## src/rtl/rca_bist_ctrl_if.sv

```systemverilog
// Bus between the adder BIST controller and the cells/selector it exercises.
// slave = controller side, master = cell array / environment side.
interface rca_bist_ctrl_if;
  logic       start;
  logic [3:0] sum_obs;
  logic [3:0] cout_obs;
  logic [3:0] a_t;
  logic [3:0] b_t;
  logic [3:0] cin_t;
  logic       test;
  logic [7:0] comp;
  logic       busy;
  logic       done;
  logic       pass;
  logic [3:0] fault_mask;
  logic       multi_fault;
  logic [3:0] err_count;

  modport slave (
    input  start, sum_obs, cout_obs,
    output a_t, b_t, cin_t, test, comp, busy, done, pass,
           fault_mask, multi_fault, err_count
  );

  modport master (
    output start, sum_obs, cout_obs,
    input  a_t, b_t, cin_t, test, comp, busy, done, pass,
           fault_mask, multi_fault, err_count
  );
endinterface

```

## src/rtl/rca_bist_ctrl.sv

```systemverilog
// Exhaustive 8-vector self-test of four full-adder cells: broadcasts each vector,
// compares cell outputs to golden sum/carry and accumulates per-cell fault flags.
module rca_bist_ctrl #(
  parameter int unsigned SETTLE = 1
) (
  input  logic           clk,
  input  logic           init,
  rca_bist_ctrl_if.slave bus
);

  localparam logic [3:0] SETTLE_W = 4'(SETTLE);

  typedef enum logic [2:0] {IDLE, APPLY, WAIT, CHECK, FLUSH, DONE} state_t;

  state_t     state_q, state_d;
  logic [2:0] v_q, v_d;
  logic [3:0] cnt_q, cnt_d;
  logic       run_start;

  logic       test_q, a_q, b_q, c_q;
  logic [7:0] comp_q;
  logic       done_q, pass_q, multi_q;
  logic [3:0] fm_q, ec_q;

  logic       gs, gc;
  logic [7:0] comp_c;
  logic       test_d, vec_on_d;

  // Golden full-adder response for the current vector
  assign gs     = v_q[2] ^ v_q[1] ^ v_q[0];
  assign gc     = (v_q[2] & v_q[1]) | (v_q[2] & v_q[0]) | (v_q[1] & v_q[0]);
  assign comp_c = {bus.cout_obs ^ {4{gc}}, bus.sum_obs ^ {4{gs}}};

  always_comb begin
    state_d   = state_q;
    v_d       = v_q;
    cnt_d     = cnt_q;
    run_start = 1'b0;
    case (state_q)
      IDLE, DONE: begin
        if (bus.start) begin
          state_d   = APPLY;
          v_d       = 3'd0;
          run_start = 1'b1;
        end
      end
      APPLY: begin
        cnt_d   = SETTLE_W - 4'd1;
        state_d = (SETTLE_W == 4'd0) ? CHECK : WAIT;
      end
      WAIT: begin
        if (cnt_q == 4'd0) state_d = CHECK;
        else               cnt_d   = cnt_q - 4'd1;
      end
      CHECK: begin
        if (v_q == 3'd7) begin
          state_d = FLUSH;
        end else begin
          state_d = APPLY;
          v_d     = v_q + 3'd1;
        end
      end
      FLUSH:   state_d = DONE;
      default: state_d = IDLE;
    endcase
  end

  // Registered state-decoded outputs are computed from the next state
  assign test_d   = (state_d == APPLY) || (state_d == WAIT) ||
                    (state_d == CHECK) || (state_d == FLUSH);
  assign vec_on_d = (state_d == APPLY) || (state_d == WAIT) || (state_d == CHECK);

  always_ff @(posedge clk or posedge init) begin
    if (init) begin
      state_q <= IDLE;
      v_q     <= 3'd0;
      cnt_q   <= 4'd0;
      test_q  <= 1'b0;
      a_q     <= 1'b0;
      b_q     <= 1'b0;
      c_q     <= 1'b0;
      comp_q  <= 8'd0;
      done_q  <= 1'b0;
      pass_q  <= 1'b0;
      multi_q <= 1'b0;
      fm_q    <= 4'd0;
      ec_q    <= 4'd0;
    end else begin
      state_q <= state_d;
      v_q     <= v_d;
      cnt_q   <= cnt_d;
      test_q  <= test_d;
      a_q     <= vec_on_d & v_d[2];
      b_q     <= vec_on_d & v_d[1];
      c_q     <= vec_on_d & v_d[0];
      comp_q  <= (state_q == CHECK) ? comp_c : 8'd0;
      if (run_start) begin
        fm_q    <= 4'd0;
        ec_q    <= 4'd0;
        done_q  <= 1'b0;
        pass_q  <= 1'b0;
        multi_q <= 1'b0;
      end else if (state_q == CHECK) begin
        fm_q <= fm_q | comp_c[3:0] | comp_c[7:4];
        if ((comp_c != 8'd0) && (ec_q != 4'd15)) ec_q <= ec_q + 4'd1;
      end else if (state_q == FLUSH) begin
        done_q  <= 1'b1;
        pass_q  <= (fm_q == 4'd0);
        // more than one bit set <=> clearing the lowest set bit leaves something
        multi_q <= ((fm_q & (fm_q - 4'd1)) != 4'd0);
      end
    end
  end

  assign bus.a_t         = {4{a_q}};
  assign bus.b_t         = {4{b_q}};
  assign bus.cin_t       = {4{c_q}};
  assign bus.test        = test_q;
  assign bus.busy        = test_q;
  assign bus.comp        = comp_q;
  assign bus.done        = done_q;
  assign bus.pass        = pass_q;
  assign bus.fault_mask  = fm_q;
  assign bus.multi_fault = multi_q;
  assign bus.err_count   = ec_q;

endmodule

```

## src/flat_wrapper.sv

```systemverilog
// flat-port wrapper written by rule: the top's interface ports become plain ports
module rca_bist_ctrl_flat 
#(
  parameter int unsigned SETTLE = 1
)
  (clk, init, bus_start, bus_sum_obs, bus_cout_obs, bus_a_t, bus_b_t, bus_cin_t, bus_test, bus_comp, bus_busy, bus_done, bus_pass, bus_fault_mask, bus_multi_fault, bus_err_count);
  rca_bist_ctrl_if bus_i ();
  input  logic clk;
  input  logic init;
  input wire logic [$bits(bus_i.start)-1:0] bus_start;
  input wire logic [$bits(bus_i.sum_obs)-1:0] bus_sum_obs;
  input wire logic [$bits(bus_i.cout_obs)-1:0] bus_cout_obs;
  output wire logic [$bits(bus_i.a_t)-1:0] bus_a_t;
  output wire logic [$bits(bus_i.b_t)-1:0] bus_b_t;
  output wire logic [$bits(bus_i.cin_t)-1:0] bus_cin_t;
  output wire logic [$bits(bus_i.test)-1:0] bus_test;
  output wire logic [$bits(bus_i.comp)-1:0] bus_comp;
  output wire logic [$bits(bus_i.busy)-1:0] bus_busy;
  output wire logic [$bits(bus_i.done)-1:0] bus_done;
  output wire logic [$bits(bus_i.pass)-1:0] bus_pass;
  output wire logic [$bits(bus_i.fault_mask)-1:0] bus_fault_mask;
  output wire logic [$bits(bus_i.multi_fault)-1:0] bus_multi_fault;
  output wire logic [$bits(bus_i.err_count)-1:0] bus_err_count;
  assign bus_i.start = bus_start;
  assign bus_i.sum_obs = bus_sum_obs;
  assign bus_i.cout_obs = bus_cout_obs;
  assign bus_a_t = bus_i.a_t;
  assign bus_b_t = bus_i.b_t;
  assign bus_cin_t = bus_i.cin_t;
  assign bus_test = bus_i.test;
  assign bus_comp = bus_i.comp;
  assign bus_busy = bus_i.busy;
  assign bus_done = bus_i.done;
  assign bus_pass = bus_i.pass;
  assign bus_fault_mask = bus_i.fault_mask;
  assign bus_multi_fault = bus_i.multi_fault;
  assign bus_err_count = bus_i.err_count;
  rca_bist_ctrl #(.SETTLE(SETTLE)) u_core (.clk(clk), .init(init), .bus(bus_i));
endmodule
```

## config.mk

```make
export PLATFORM = asap7
export DESIGN_NAME = rca_bist_ctrl_flat
export DESIGN_NICKNAME = d
export VERILOG_FILES = /design/src/rtl/rca_bist_ctrl_if.sv /design/src/rtl/rca_bist_ctrl.sv /design/src/flat_wrapper.sv
export SDC_FILE = /design/constraint.sdc
export NUM_CORES = 1
export LEC_CHECK = 0
export BUFFER_PORTS_ARGS = -buffer_cell BUFx2_ASAP7_75t_R
export CAP_MARGIN = 20
export CORE_MARGIN = 1
export CORE_UTILIZATION = 60
export CORNER = BC
export CTS_BUF_LIST = BUFx4_ASAP7_75t_R BUFx8_ASAP7_75t_R
export DETAILED_ROUTE_END_ITERATION = 6
export PLACE_DENSITY = 0.91
export RECOVER_POWER = 25
export SYNTH_ARGS = -nofsm -noshare
export SYNTH_HDL_FRONTEND = slang
export SYNTH_SLANG_ARGS = --single-unit
```

## constraint.sdc

```tcl
# times in ps, capacitances in fF
create_clock -name clk -period 572 [get_ports clk]
set_input_delay 114.4 -clock clk [delete_from_list [all_inputs] [get_ports clk]]
set_output_delay 114.4 -clock clk [all_outputs]
set_load 5 [all_outputs]
```

### Yosys cells after proc, flatten, opt, wreduce, memory -nomap -nowiden

Cells that the tools add are included.
W data, S select, Z words.

| storage, ports and cells | value |
|---|---|
| register bits | 33 |
| input port bits | 11 |
| output and inout port bits | 33 |
| word-level logic and storage cells | 88 |

| cells by class | value |
|---|---|
| add/subtract/negate cells | 4 |
| equal/unequal tests | 13 |
| muxes and demuxes | 26 |
| bitwise gates (word level) | 15 |
| reductions and logical operators | 17 |

Operators by type and width:

| cell | count |
|---|---|
| $mux W4 | 6 |
| $mux W3 | 5 |
| $pmux W3 S5 | 1 |
| $eq A3 B2 Y1 const B | 4 |
| $eq A3 B3 Y1 const B | 4 |
| $mux W1 | 11 |
| $logic_not A4 Y1 | 2 |
| $mux W8 | 1 |
| $or A4 B4 Y4 | 2 |
| $pmux W4 S2 | 1 |
| $reduce_bool A2 Y1 | 4 |
| $reduce_bool A8 Y1 | 1 |
| $sub A4 B1 Y4 const B | 2 |
| $xor A4 B4 Y4 | 2 |
| $and A1 B1 Y1 | 6 |
| $eq A3 B1 Y1 const B | 2 |
| $pmux W3 S2 | 1 |
| $reduce_and A2 Y1 | 3 |
| $add A4 B1 Y4 const B | 1 |
| $and A4 B4 Y4 | 1 |
| $ne A4 B4 Y1 const B | 1 |
| $reduce_bool A4 Y1 | 1 |
| $add A3 B1 Y3 const B | 1 |
| $logic_not A3 Y1 | 1 |
| other kinds (7) | 11 |

### Depth between registers and ports, before layout

Gate-level depths: netlist of run 1.

| logic depth | value |
|---|---|
| depth after elaboration | 9 |
| mapped depth | 7 |
| gate-level depth less buffers | 6 |

### Worst setup path before layout of run 1

No wires, ideal clock.

| timing path | value |
|---|---|
| path kind | reg2reg |
| start | register u_core.v_q[0] |
| end | register u_core.ec_q[1], in the netlist u_core.bus.err_count[1] |
| setup time | 14.8 ps |
| arrival | 231.5 ps |
| data required time | 557.2 ps |
| setup slack | 325.6 ps |
| cell stages (with the launch flop) | 8 |
| buffers on the path | 1 |
| period minus slack after synthesis | 246.4 ps |
| path through | DFFASRHQNx1 -> FAx1 -> BUFx6f -> OR3x1 -> AO22x2 -> AOI221x1 -> OR5x1 -> OA211x2 |

| between the ends | value |
|---|---|
| longest elaborated chain between the ends | 8 |
| elaborated cells on any way between the ends | 11 |
| classes of those cells | bitwise (7); reduce/logical (4) |

RTL lines:

| element | RTL line | text |
|---|---|---|
| start, declared | rca_bist_ctrl.sv:16 | `logic [2:0] v_q, v_d;` |
| start signal, assigned | rca_bist_ctrl.sv:90 | `v_q <= v_d;` |
| $and A1 B1 Y1 | rca_bist_ctrl.sv:31 | `assign gc = (v_q[2] & v_q[1]) \| (v_q[2] & v_q[0]) \| (v_q[1] & v_q[0]);` |
| $or A1 B1 Y1 (2 in series) | rca_bist_ctrl.sv:31 |  |
| $xor A4 B4 Y4 | rca_bist_ctrl.sv:32 | `assign comp_c = {bus.cout_obs ^ {4{gc}}, bus.sum_obs ^ {4{gs}}};` |
| $reduce_bool A8 Y1 * | rca_bist_ctrl.sv:105 | `if ((comp_c != 8'd0) && (ec_q != 4'd15)) ec_q <= ec_q + 4'd1;` |
| $logic_and A1 B1 Y1 * | rca_bist_ctrl.sv:105 |  |
| $reduce_bool A2 Y1 (no source line) * | - |  |
| $reduce_and A2 Y1 (no source line) * | - |  |
| end signal, assigned | rca_bist_ctrl.sv:105 |  |
| end, declared | rca_bist_ctrl.sv:23 | `logic [3:0] fm_q, ec_q;` |

Mark *: on every way between the ends. The rest lies on a longest branch, timed or not.
A chain may end at the register's enable or synchronous reset.

### Final worst setup path of run 1

Same ends and word-level chain as after synthesis.

==> out/summary.txt, run 1 <==
root cell of the clock tree: BUFx4
synthesized flop and latch total: 33
routed via count: 1779
sequential area share after synthesis: 46.4%
Die Width: 8.70 µm
number of clock buffers inserted by TritonCTS: 5
area of the core: 43.0 µm²
Vias per Instance: 5.91
Placement Rows: 24
final routed DRC violation total: 0
class of the most critical hold timing path: flop to flop
final antenna diode count: 0
type of origin of the critical path: flop
reg-to-reg slack, setup: 224 ps
M4 wire len: 43 µm
Maximum Capacitance Violations: 0
full die area: 75.7 µm²
detailed-route wire length: 432 µm
final setup violating endpoints: 0
shortest clock period the worst path allows after layout: 348 ps
cell types with the largest area share after synthesis: DFFASRHQNx1 (46%), AND2x2 (6.5%), XOR2x2 (5.4%)
M2 layer wirelength in the final routing: 165 µm
Static Leak: 16.1 nW
share of final-layout standard cells stronger than drive strength 1: 38.3%
post-synthesis cell count: 191
Seq pwr share: 29.2%
highest attainable clock frequency: 2.88 GHz
clock-pin slew on the worst setup and hold paths: 15 ps
# clock sinks: 33
number of inserted filler cells in the final layout: 217
effective utilization at floorplan: 62.6%
Pwr per Cell Area: 15100 mW/mm²
number of stages on the worst hold path: 1
r2r endpoint: u_core.bus.err_count[1]
result of the run: finished clean
largest net degree at the start of global routing: 34
P&R area growth vs syn: 18.6%
actual slew at the worst max-slew pin: 199 ps
critical hold path startpoint: u_core.cnt_q[3]
CP arrival: 375 ps
wire length of the first global-routing pass: 713 µm
clock skew after layout: 2.47 ps
IO Pins: 44
average routed wire per standard cell: 1.44 µm
worst r2r path cells: 5
switching share of power: 42.9%
netlist area before placement: 26.9 µm²
dominant cell type by area after synthesis: DFFASRHQNx1
GPL Wtd Cong: 0.484
Max rail drop VDD: 3350 µV
Sum Neg Setup Slack: 0 ps
share of the clock period used by the worst path: 60.8%
vias in the first global route: 1608
kind of end point of the critical path: flop
Die Y: 8.70 µm
number of buffers added on ports: 43
Clk pwr share: 12.9%
post-cts hold buffer count: 0
multi-input combinational cell area: 11.2 µm²
source-to-sink clock delay at the later pin of the worst-skew pair: 40 ps
CTS-repair resized insts: 0
post-route setup slack: 224 ps
average instance area after synthesis: 0.141 µm²
DRC violation total after the first TritonRoute iteration: 47
share of power burned in combinational logic: 57.9%
Total GRT Usage: 7.29%
final hold violation count: 0
Internal Pwr Total: 275 µW
area taken by flip-flops and latches: 12.5 µm²
final-stage net count: 264
half-perimeter wire length after detailed placement: 350 µm
CTS tree: built
Main synth FF type: DFFASRHQNx1
area fraction of the dominant cell type after synthesis: 46.4%
critical setup path kind: flop to flop
number of levels the H-tree was split into: 2
Setup Slack @ Placement: 226 ps
Ys Warns: 1
Final Max Slew Viols: 0
global route total overflow: 0
post-synthesis cell type count: 35
reported net switching power: 207 µW
worst slew margin relative to its limit: 38.0%
Post-DRT Antenna Nets: 0
Routed M3 length: 204 µm
Critical Path Fanout Max: 8
WHS Endpoint: u_core.cnt_q[3]
critical path required time: 599 ps
TritonRoute pass-1 iters: 3
setup repair after global routing missed its margin: no
Post-CTS Setup Inserts: 0
ys async rst share: 100%
maximum buffer depth of the clock tree: 2
origin of the critical flop-to-flop path: u_core.v_q[0]
==> placed cells by master, fill, tap and decap left out, drive strengths merged, types with 8 or more instances in the layout <==
| cell type | count |
|---|---|
| AND2 | 20 |
| AND3 | 9 |
| BUF | 50 |
| DFFASRHQN | 33 |
| INV | 33 |
| NOR2 | 8 |
| OR3 | 14 |
| TIEHI | 33 |
| XOR2 | 9 |
==> worst max-delay path: stages (launching register included) <==
cell	delay (ps)
DFFASRHQNx1	63
FAx1	129
OR3x4	66
AOI221x1	32
OR5x1	25
OA211x2	19
==> per-layer routing <==
metal / share of wire (%) / up-vias / track usage, %
M1: - / 687 / -
M2: 38 / 954 / 16.5
M3: 47 / 115 / 13.8
M4: 10 / 23 / 2.54
M5: 4.4 / 0 / 3.05
M6: 0 / 0 / 0
M7: 0 / - / 0
==> metrics by stage <==
step | hold slack, ps | power (mW) | utilization [%] | cell area (µm²) | instances
after floorplan | 42.2 | 0.396 | - | 28.3 | 223
after global placement | 43.8 | 0.418 | 72.3 | 31.1 | 293
after detailed placement | 44.6 | 0.421 | 72.3 | 31.1 | 293
after CTS | 44.8 | 0.483 | 74.3 | 32.0 | 301
after global routing | 46.2 | 0.496 | 74.3 | 32.0 | 301
final | 45.0 | 0.481 | 74.3 | 32.0 | 301
==> worst max path at each step <==
stage / from / endpoint / slack (ps) / depth (start not counted)
6_report: u_core.v_q[0] / u_core.bus.err_count[1] / 224 / 5
5_1_grt: u_core.v_q[0] / u_core.bus.err_count[1] / 215 / 5
4_1_cts: u_core.v_q[0] / u_core.bus.err_count[1] / 224 / 5
3_5_place_dp: u_core.v_q[0] / u_core.bus.err_count[1] / 226 / 5
3_3_place_gp: u_core.v_q[0] / u_core.bus.err_count[1] / 233 / 5
2_1_floorplan: u_core.v_q[0] / u_core.bus.err_count[1] / 326 / 7
==> layout make-up <==
type                       instances  share of cell area (%)
multi-input combinational        104                    35.0
tap                               48                    4.38
sequential                        33                    39.1
inverter                          32                    4.43
clock inverter                     1                   0.228
timing repair buffer              43                    9.81
clock buffer                       7                    2.46
tie                               33                    4.52
==> synth_stat cells (2+ instances only) <==
library cell / count
OR3x1: 12
INVx1: 31
NOR2x1: 8
BUFx2: 16
AO21x1: 7
AOI211x1: 2
NAND2x1: 2
BUFx3: 2
AND3x1: 8
OR2x2: 2
AO32x1: 2
OAI21x1: 5
AOI21x1: 3
NAND3x1: 2
XOR2x2: 9
AND4x1: 2
OA21x2: 7
DFFASRHQNx1: 33
BUFx6f: 3
AND2x2: 20
==> logic make-up after synthesis <==
logic type	synth area share, %
and+or+nand+nor	21.5
AOI/OAI and AO/OA	13.5
other	0.162
DFF	46.4
buffers and inverters	11.9
xor gates and xnor gates	5.36
adders and majority gates	1.24
==> registers in the layout, indices dropped and copies added, names as in the netlist <==
| name | flops |
|---|---|
| u_core.a_q | 1 |
| u_core.b_q | 1 |
| u_core.bus.busy | 1 |
| u_core.bus.comp | 8 |
| u_core.bus.done | 1 |
| u_core.bus.err_count | 4 |
| u_core.bus.fault_mask | 4 |
| u_core.bus.multi_fault | 1 |
| u_core.bus.pass | 1 |
| u_core.c_q | 1 |
| u_core.cnt_q | 4 |
| u_core.state_q | 3 |
| u_core.v_q | 3 |
==> power groups by stage <==
stage          clock (mW)  combinational (mW)  sequential [mW]
6_report           0.0619               0.279            0.141
5_1_grt            0.0649               0.289            0.143
4_1_cts            0.0628               0.279            0.141
3_5_place_dp            0               0.278            0.143
3_3_place_gp            0               0.276            0.142
2_1_floorplan           0               0.262            0.134
(Power assumes the default switching activity.)
==> run 2: changes to the inputs <==
- CORE_UTILIZATION: 60 -> 57
- PLACE_DENSITY: 0.91 -> 0.87
- clock period: 572 -> 354 ps (I/O delays scaled with it)
==> out/summary.txt, run 2 (same netlist as run 1, synthesis figures left out) <==
core occupancy in the finished layout: 69.6% (-4.6 points)
half-perimeter wire length after detailed placement: 346 µm (-1.1%)
result of the run: finished clean
Critical Path Fanout Max: 8 (unchanged)
area of the core: 45.9 µm² (+6.7%)
share of power burned in combinational logic: 58.7% (+0.8 points)
clock-pin slew on the worst setup and hold paths: 15 ps (about the same)
P&R area growth vs syn: 18.7% (about the same)
final setup violating endpoints: 0 (unchanged)
global route total overflow: 0 (unchanged)
average routed wire per standard cell: 1.43 µm (-0.30%)
DRC violation total after the first TritonRoute iteration: 21 (-55%)
Max rail drop VDD: 4270 µV (+27%)
Internal Pwr Total: 433 µW (+58%)
Die Width: 8.88 µm (+2.0%)
number of buffers added on ports: 43 (unchanged)
maximum buffer depth of the clock tree: 2 (unchanged)
actual slew at the worst max-slew pin: 198 ps (-0.180 ps)
CTS-repair resized insts: 0 (unchanged)
detailed-route wire length: 435 µm (+0.69%)
reported net switching power: 334 µW (+61%)
full die area: 78.8 µm² (+4.0%)
Seq pwr share: 29.8% (+0.6 points)
root cell of the clock tree: BUFx4
wire length of the first global-routing pass: 723 µm (+1.4%)
type of origin of the critical path: flop
final hold violation count: 0 (unchanged)
worst slew margin relative to its limit: 38.0% (+0.056 points)
critical path required time: 381 ps (-218 ps)
Maximum Capacitance Violations: 0 (unchanged)
# clock sinks: 33 (unchanged)
final-stage net count: 265 (+0.38%)
critical setup path kind: flop to flop
Final Max Slew Viols: 0 (unchanged)
kind of end point of the critical path: flop
final routed DRC violation total: 0 (unchanged)
Post-DRT Antenna Nets: 0 (unchanged)
routed via count: 1736 (-2.4%)
class of the most critical hold timing path: flop to flop
TritonRoute pass-1 iters: 3 (unchanged)
highest attainable clock frequency: 3.37 GHz (+17%)
Die Y: 8.88 µm (+2.0%)
GPL Wtd Cong: 0.501 (+3.3%)
switching share of power: 43.5% (+0.60 points)
setup repair after global routing missed its margin: no
Placement Rows: 25 (+4.2%)
clock skew after layout: 2.03 ps (-0.441 ps)
Sum Neg Setup Slack: 0 ps (unchanged)
final antenna diode count: 0 (unchanged)
number of clock buffers inserted by TritonCTS: 5 (unchanged)
Vias per Instance: 5.71 (-3.4%)
source-to-sink clock delay at the later pin of the worst-skew pair: 41 ps (about the same)
leading cell type in the layout, fill and taps excluded: BUFx2
IO Pins: 44 (unchanged)
vias in the first global route: 1640 (+2.0%)
share of final-layout standard cells stronger than drive strength 1: 38.6% (+0.24 points)
CTS tree: built
Clk pwr share: 11.5% (-1.4 points)
Static Leak: 16.0 nW (-0.45%)
highest-count cells in the layout ignoring fill and taps: BUFx2 (43), DFFASRHQNx1 (33), TIEHIx1 (33)
Pwr per Cell Area: 24000 mW/mm² (+59%)
number of levels the H-tree was split into: 2 (unchanged)
Total GRT Usage: 7.31% (+0.021 points)
CP arrival: 324 ps (-51 ps)
largest net degree at the start of global routing: 34 (unchanged)
effective utilization at floorplan: 58.7% (-3.9 points)
share of the clock period used by the worst path: 83.8% (+23 points)
post-cts hold buffer count: 0 (unchanged)
shortest clock period the worst path allows after layout: 297 ps (-50.9 ps)
flip-flop count of the largest register after layout: 8 (unchanged)
Hold Worst Slack: 45.1 ps (+0.179 ps)
Post-CTS Setup Inserts: 0 (unchanged)
-- run 2: final cells by class --
| class | instances | area [µm²] |
|---|---|---|
| tie | 33 | 1.44 |
| inverter | 32 | 1.41 |
| tap | 50 | 1.46 |
| clock buffer | 6 | 0.612 |
| sequential | 33 | 12.5 |
| timing repair buffer | 44 | 3.22 |
| clock inverter | 2 | 0.117 |
| multi-input combinational | 104 | 11.2 |
| fill | 266 | 14.0 |
-- run 2: power by group through the flow --
stage	sequential (mW)	combinational [mW]	clock, mW
global route	0.231	0.468	0.0940
global placement	0.229	0.449	0
finish	0.228	0.450	0.0882
detailed placement	0.231	0.451	0
floorplan	0.216	0.424	0
CTS	0.228	0.452	0.0895
-- run 2: path summary, 6_finish.rpt --
kind	from	end	slack, ps	cells after the start
hold reg to reg	u_core.cnt_q[3]	u_core.cnt_q[3]	45	1
setup reg to reg	u_core.v_q[0]	u_core.bus.err_count[1]	57	7
hold / removal	u_core.cnt_q[3]	u_core.cnt_q[3]	45	1
setup / recovery	u_core.v_q[0]	u_core.bus.err_count[1]	57	7
min in group asynchronous	init	u_core.bus.err_count[3]	81	2
max in group asynchronous	init	u_core.bus.multi_fault	245	2
-- run 2: metal layers --
layer  vias to the layer above  routed length [µm]  GRT usage [%]
M7                           -                   0              0
M6                           0                   0              0
M5                           0                  19           2.99
M4                          25                  53           3.33
M3                         107                 200           13.3
M2                         915                 161           16.5
M1                         689                   -              -
-- run 2: through the flow --
step / cell area [µm²] / std cells / power, mW / setup WS, ps
final: 32.0 / 304 / 0.766 / 57.3
after floorplan: 28.3 / 223 / 0.640 / 108
after detailed placement: 31.2 / 296 / 0.682 / 60.5
after global routing: 32.0 / 304 / 0.793 / 47.6
after global placement: 31.2 / 296 / 0.678 / 65.6
after CTS: 32.0 / 304 / 0.769 / 58.1
-- run 2: critical path, stage by stage (launching register included) --
cell and delay (ps):
DFFASRHQNx1 64, FAx1 80, BUFx3 25, OR3x1 22, AO22x2 19, AOI221x1 29, OR5x1 25, OA211x2 19
==> run 3: changes to the inputs <==
- clock period: 354 -> 300 ps (I/O delays scaled with it)
==> out/summary.txt, run 3 (same netlist as run 1, synthesis figures left out) <==
cell at the slowest stage of the critical path: FAx1
clock-pin slew on the worst setup and hold paths: 14 ps (about the same)
global route total overflow: 0 (unchanged)
placed cells: 297 (+0.34%)
Sum Neg Setup Slack: 0 ps (unchanged)
final-stage net count: 269 (+1.5%)
leading cell type in the layout, fill and taps excluded: BUFx2
critical path depth: 8 (+1)
final setup violating endpoints: 0 (unchanged)
Static Leak: 16.4 nW (+2.4%)
switching share of power: 42.4% (-1.2 points)
r2r endpoint: u_core.bus.err_count[1]
clock skew after layout: 2.06 ps (+0.0300 ps)
Seq pwr share: 27.8% (-2.0 points)
worst slew margin relative to its limit: 37.8% (-0.18 points)
detailed-route wire length: 452 µm (+3.9%)
Max rail drop VDD: 5430 µV (+27%)
Maximum Capacitance Violations: 0 (unchanged)
highest attainable clock frequency: 3.46 GHz (+2.5%)
critical path's top delay family: adder cells
shortest clock period the worst path allows after layout: 289 ps (-7.34 ps)
post-cts hold buffer count: 0 (unchanged)
post-layout total power: 942 µW (+23%)
GPL Wtd Cong: 0.496 (-0.96%)
half-perimeter wire length after detailed placement: 351 µm (+1.4%)
full die area: 78.8 µm² (unchanged)
Clk pwr share: 12.1% (+0.6 points)
setup repair after global routing missed its margin: no
flip-flop count of the largest register after layout: 8 (unchanged)
maximum buffer depth of the clock tree: 2 (unchanged)
IO Pins: 44 (unchanged)
CTS tree: built
reg-to-reg slack, setup: 11 ps (-47 ps)
Placement Rows: 25 (unchanged)
critical path required time: 336 ps (-46 ps)
biggest cell delay along the critical path: 78 ps (-2 ps)
class of the most critical hold timing path: primary input to flop
Worst setup startpoint: u_core.v_q[2]
routed via count: 1799 (+3.6%)
number of buffers added on ports: 43 (unchanged)
Pwr per Cell Area: 29100 mW/mm² (+21%)
DRC violation total after the first TritonRoute iteration: 38 (+81%)
# clock sinks: 33 (unchanged)
final hold violation count: 0 (unchanged)
share of power burned in combinational logic: 60.1% (+1.4 points)
Critical Path Fanout Max: 8 (unchanged)
Vias per Instance: 5.86 (+2.6%)
highest-count cells in the layout ignoring fill and taps: BUFx2 (43), DFFASRHQNx1 (33), TIEHIx1 (33)
Total GRT Usage: 7.50% (+0.19 points)
average routed wire per standard cell: 1.47 µm (+2.9%)
share of the clock period used by the worst path: 96.5% (+13 points)
worst setup path endpoint: u_core.bus.err_count[1]
final antenna diode count: 0 (unchanged)
source-to-sink clock delay at the later pin of the worst-skew pair: 40 ps (about the same)
effective utilization at floorplan: 58.7% (unchanged)
TritonRoute pass-1 iters: 4 (+1)
Internal Pwr Total: 543 µW (+25%)
result of the run: finished clean
CP arrival: 325 ps (about the same)
final routed DRC violation total: 0 (unchanged)
Cell Chain, Critical Path: FAx1, BUFx3, BUFx3, AND3x1, INVx1, AOI221x1, OR5x1, OA211x2
largest net degree at the start of global routing: 34 (unchanged)
Final Max Slew Viols: 0 (unchanged)
final cell count without fillers: 307 (+0.99%)
root cell of the clock tree: BUFx4
wire length of the first global-routing pass: 738 µm (+2.1%)
CTS-repair resized insts: 0 (unchanged)
area of the core: 45.9 µm² (unchanged)
Die Width: 8.88 µm (unchanged)
Routed M3 length: 211 µm (+5.5%)
reported net switching power: 399 µW (+20%)
cell type with the highest occurrence count on the critical path: BUFx3
number of clock buffers inserted by TritonCTS: 5 (unchanged)
worst r2r path cells: 8 (+1)
critical setup path kind: flop to flop
origin of the critical flop-to-flop path: u_core.v_q[2]
CP bufs+invs: 3 (+2)
kind of end point of the critical path: flop
M2 layer wirelength in the final routing: 158 µm (-1.9%)
actual slew at the worst max-slew pin: 199 ps (+0.561 ps)
Post-DRT Antenna Nets: 0 (unchanged)
type of origin of the critical path: flop
P&R area growth vs syn: 20.2%
number of levels the H-tree was split into: 2 (unchanged)
vias in the first global route: 1627 (-0.79%)
Die Y: 8.88 µm (unchanged)
M4 wire len: 60 µm (+13%)
share of final-layout standard cells stronger than drive strength 1: 39.3% (+0.72 points)
run 3: power by group through the flow:
stage               sequential [mW]  clock, mW  combinational, mW
floorplan                     0.255          0              0.500
global placement              0.264          0              0.540
detailed placement            0.265          0              0.546
CTS                           0.262      0.115              0.567
global route                  0.265      0.120              0.586
finish                        0.262      0.114              0.566
run 3: routing by layer:
metal / GRT usage [%] / up-vias / share of wire [%]
M1: - / 696 / -
M2: 15.6 / 957 / 35
M3: 14.4 / 122 / 47
M4: 3.49 / 24 / 13
M5: 3.43 / 0 / 4.6
M6: 0 / 0 / 0
M7: 0 / - / 0
run 3: what timing repair did:
action	in CTS	in global routing
endpoints found under the hold margin	0	0
setup buffers	3	0
endpoints found under the setup margin	4	0
run 3: cell type report:
class                      count  area (µm²)
fill                         249        13.5
sequential                    33        12.5
multi-input combinational    104        11.2
timing repair buffer          48        3.57
tap                           50        1.46
tie                           33        1.44
inverter                      32        1.41
clock buffer                   7       0.787
run 3: worst min-delay path by stage:
stage	start	to	slack, ps	depth (start not counted)
finish	bus_start	u_core.state_q[2]	38	3
global route	bus_start	u_core.state_q[2]	38	3
CTS	bus_start	u_core.state_q[2]	38	3
detailed placement	u_core.cnt_q[3]	u_core.cnt_q[3]	45	1
global placement	u_core.bus.err_count[3]	u_core.bus.err_count[3]	44	1
floorplan	u_core.bus.err_count[3]	u_core.bus.err_count[3]	42	1
run 3: stage by stage:
stage | instance area [µm²] | hold slack (ps) | setup slack, ps | util (%)
floorplan | 28.3 | 42.2 | 53.6 | -
global placement | 31.3 | 43.8 | -22.0 | 68.2
detailed placement | 31.3 | 44.5 | -33.3 | 68.2
CTS | 32.4 | 38.3 | 13.0 | 70.5
global route | 32.4 | 38.3 | 0.0907 | 70.5
finish | 32.4 | 38.5 | 10.6 | 70.5
run 3: tightest hold or removal path, cell delays in order:
cell and delay [ps]:
BUFx2 12, NAND2x1 5, AO21x1 13
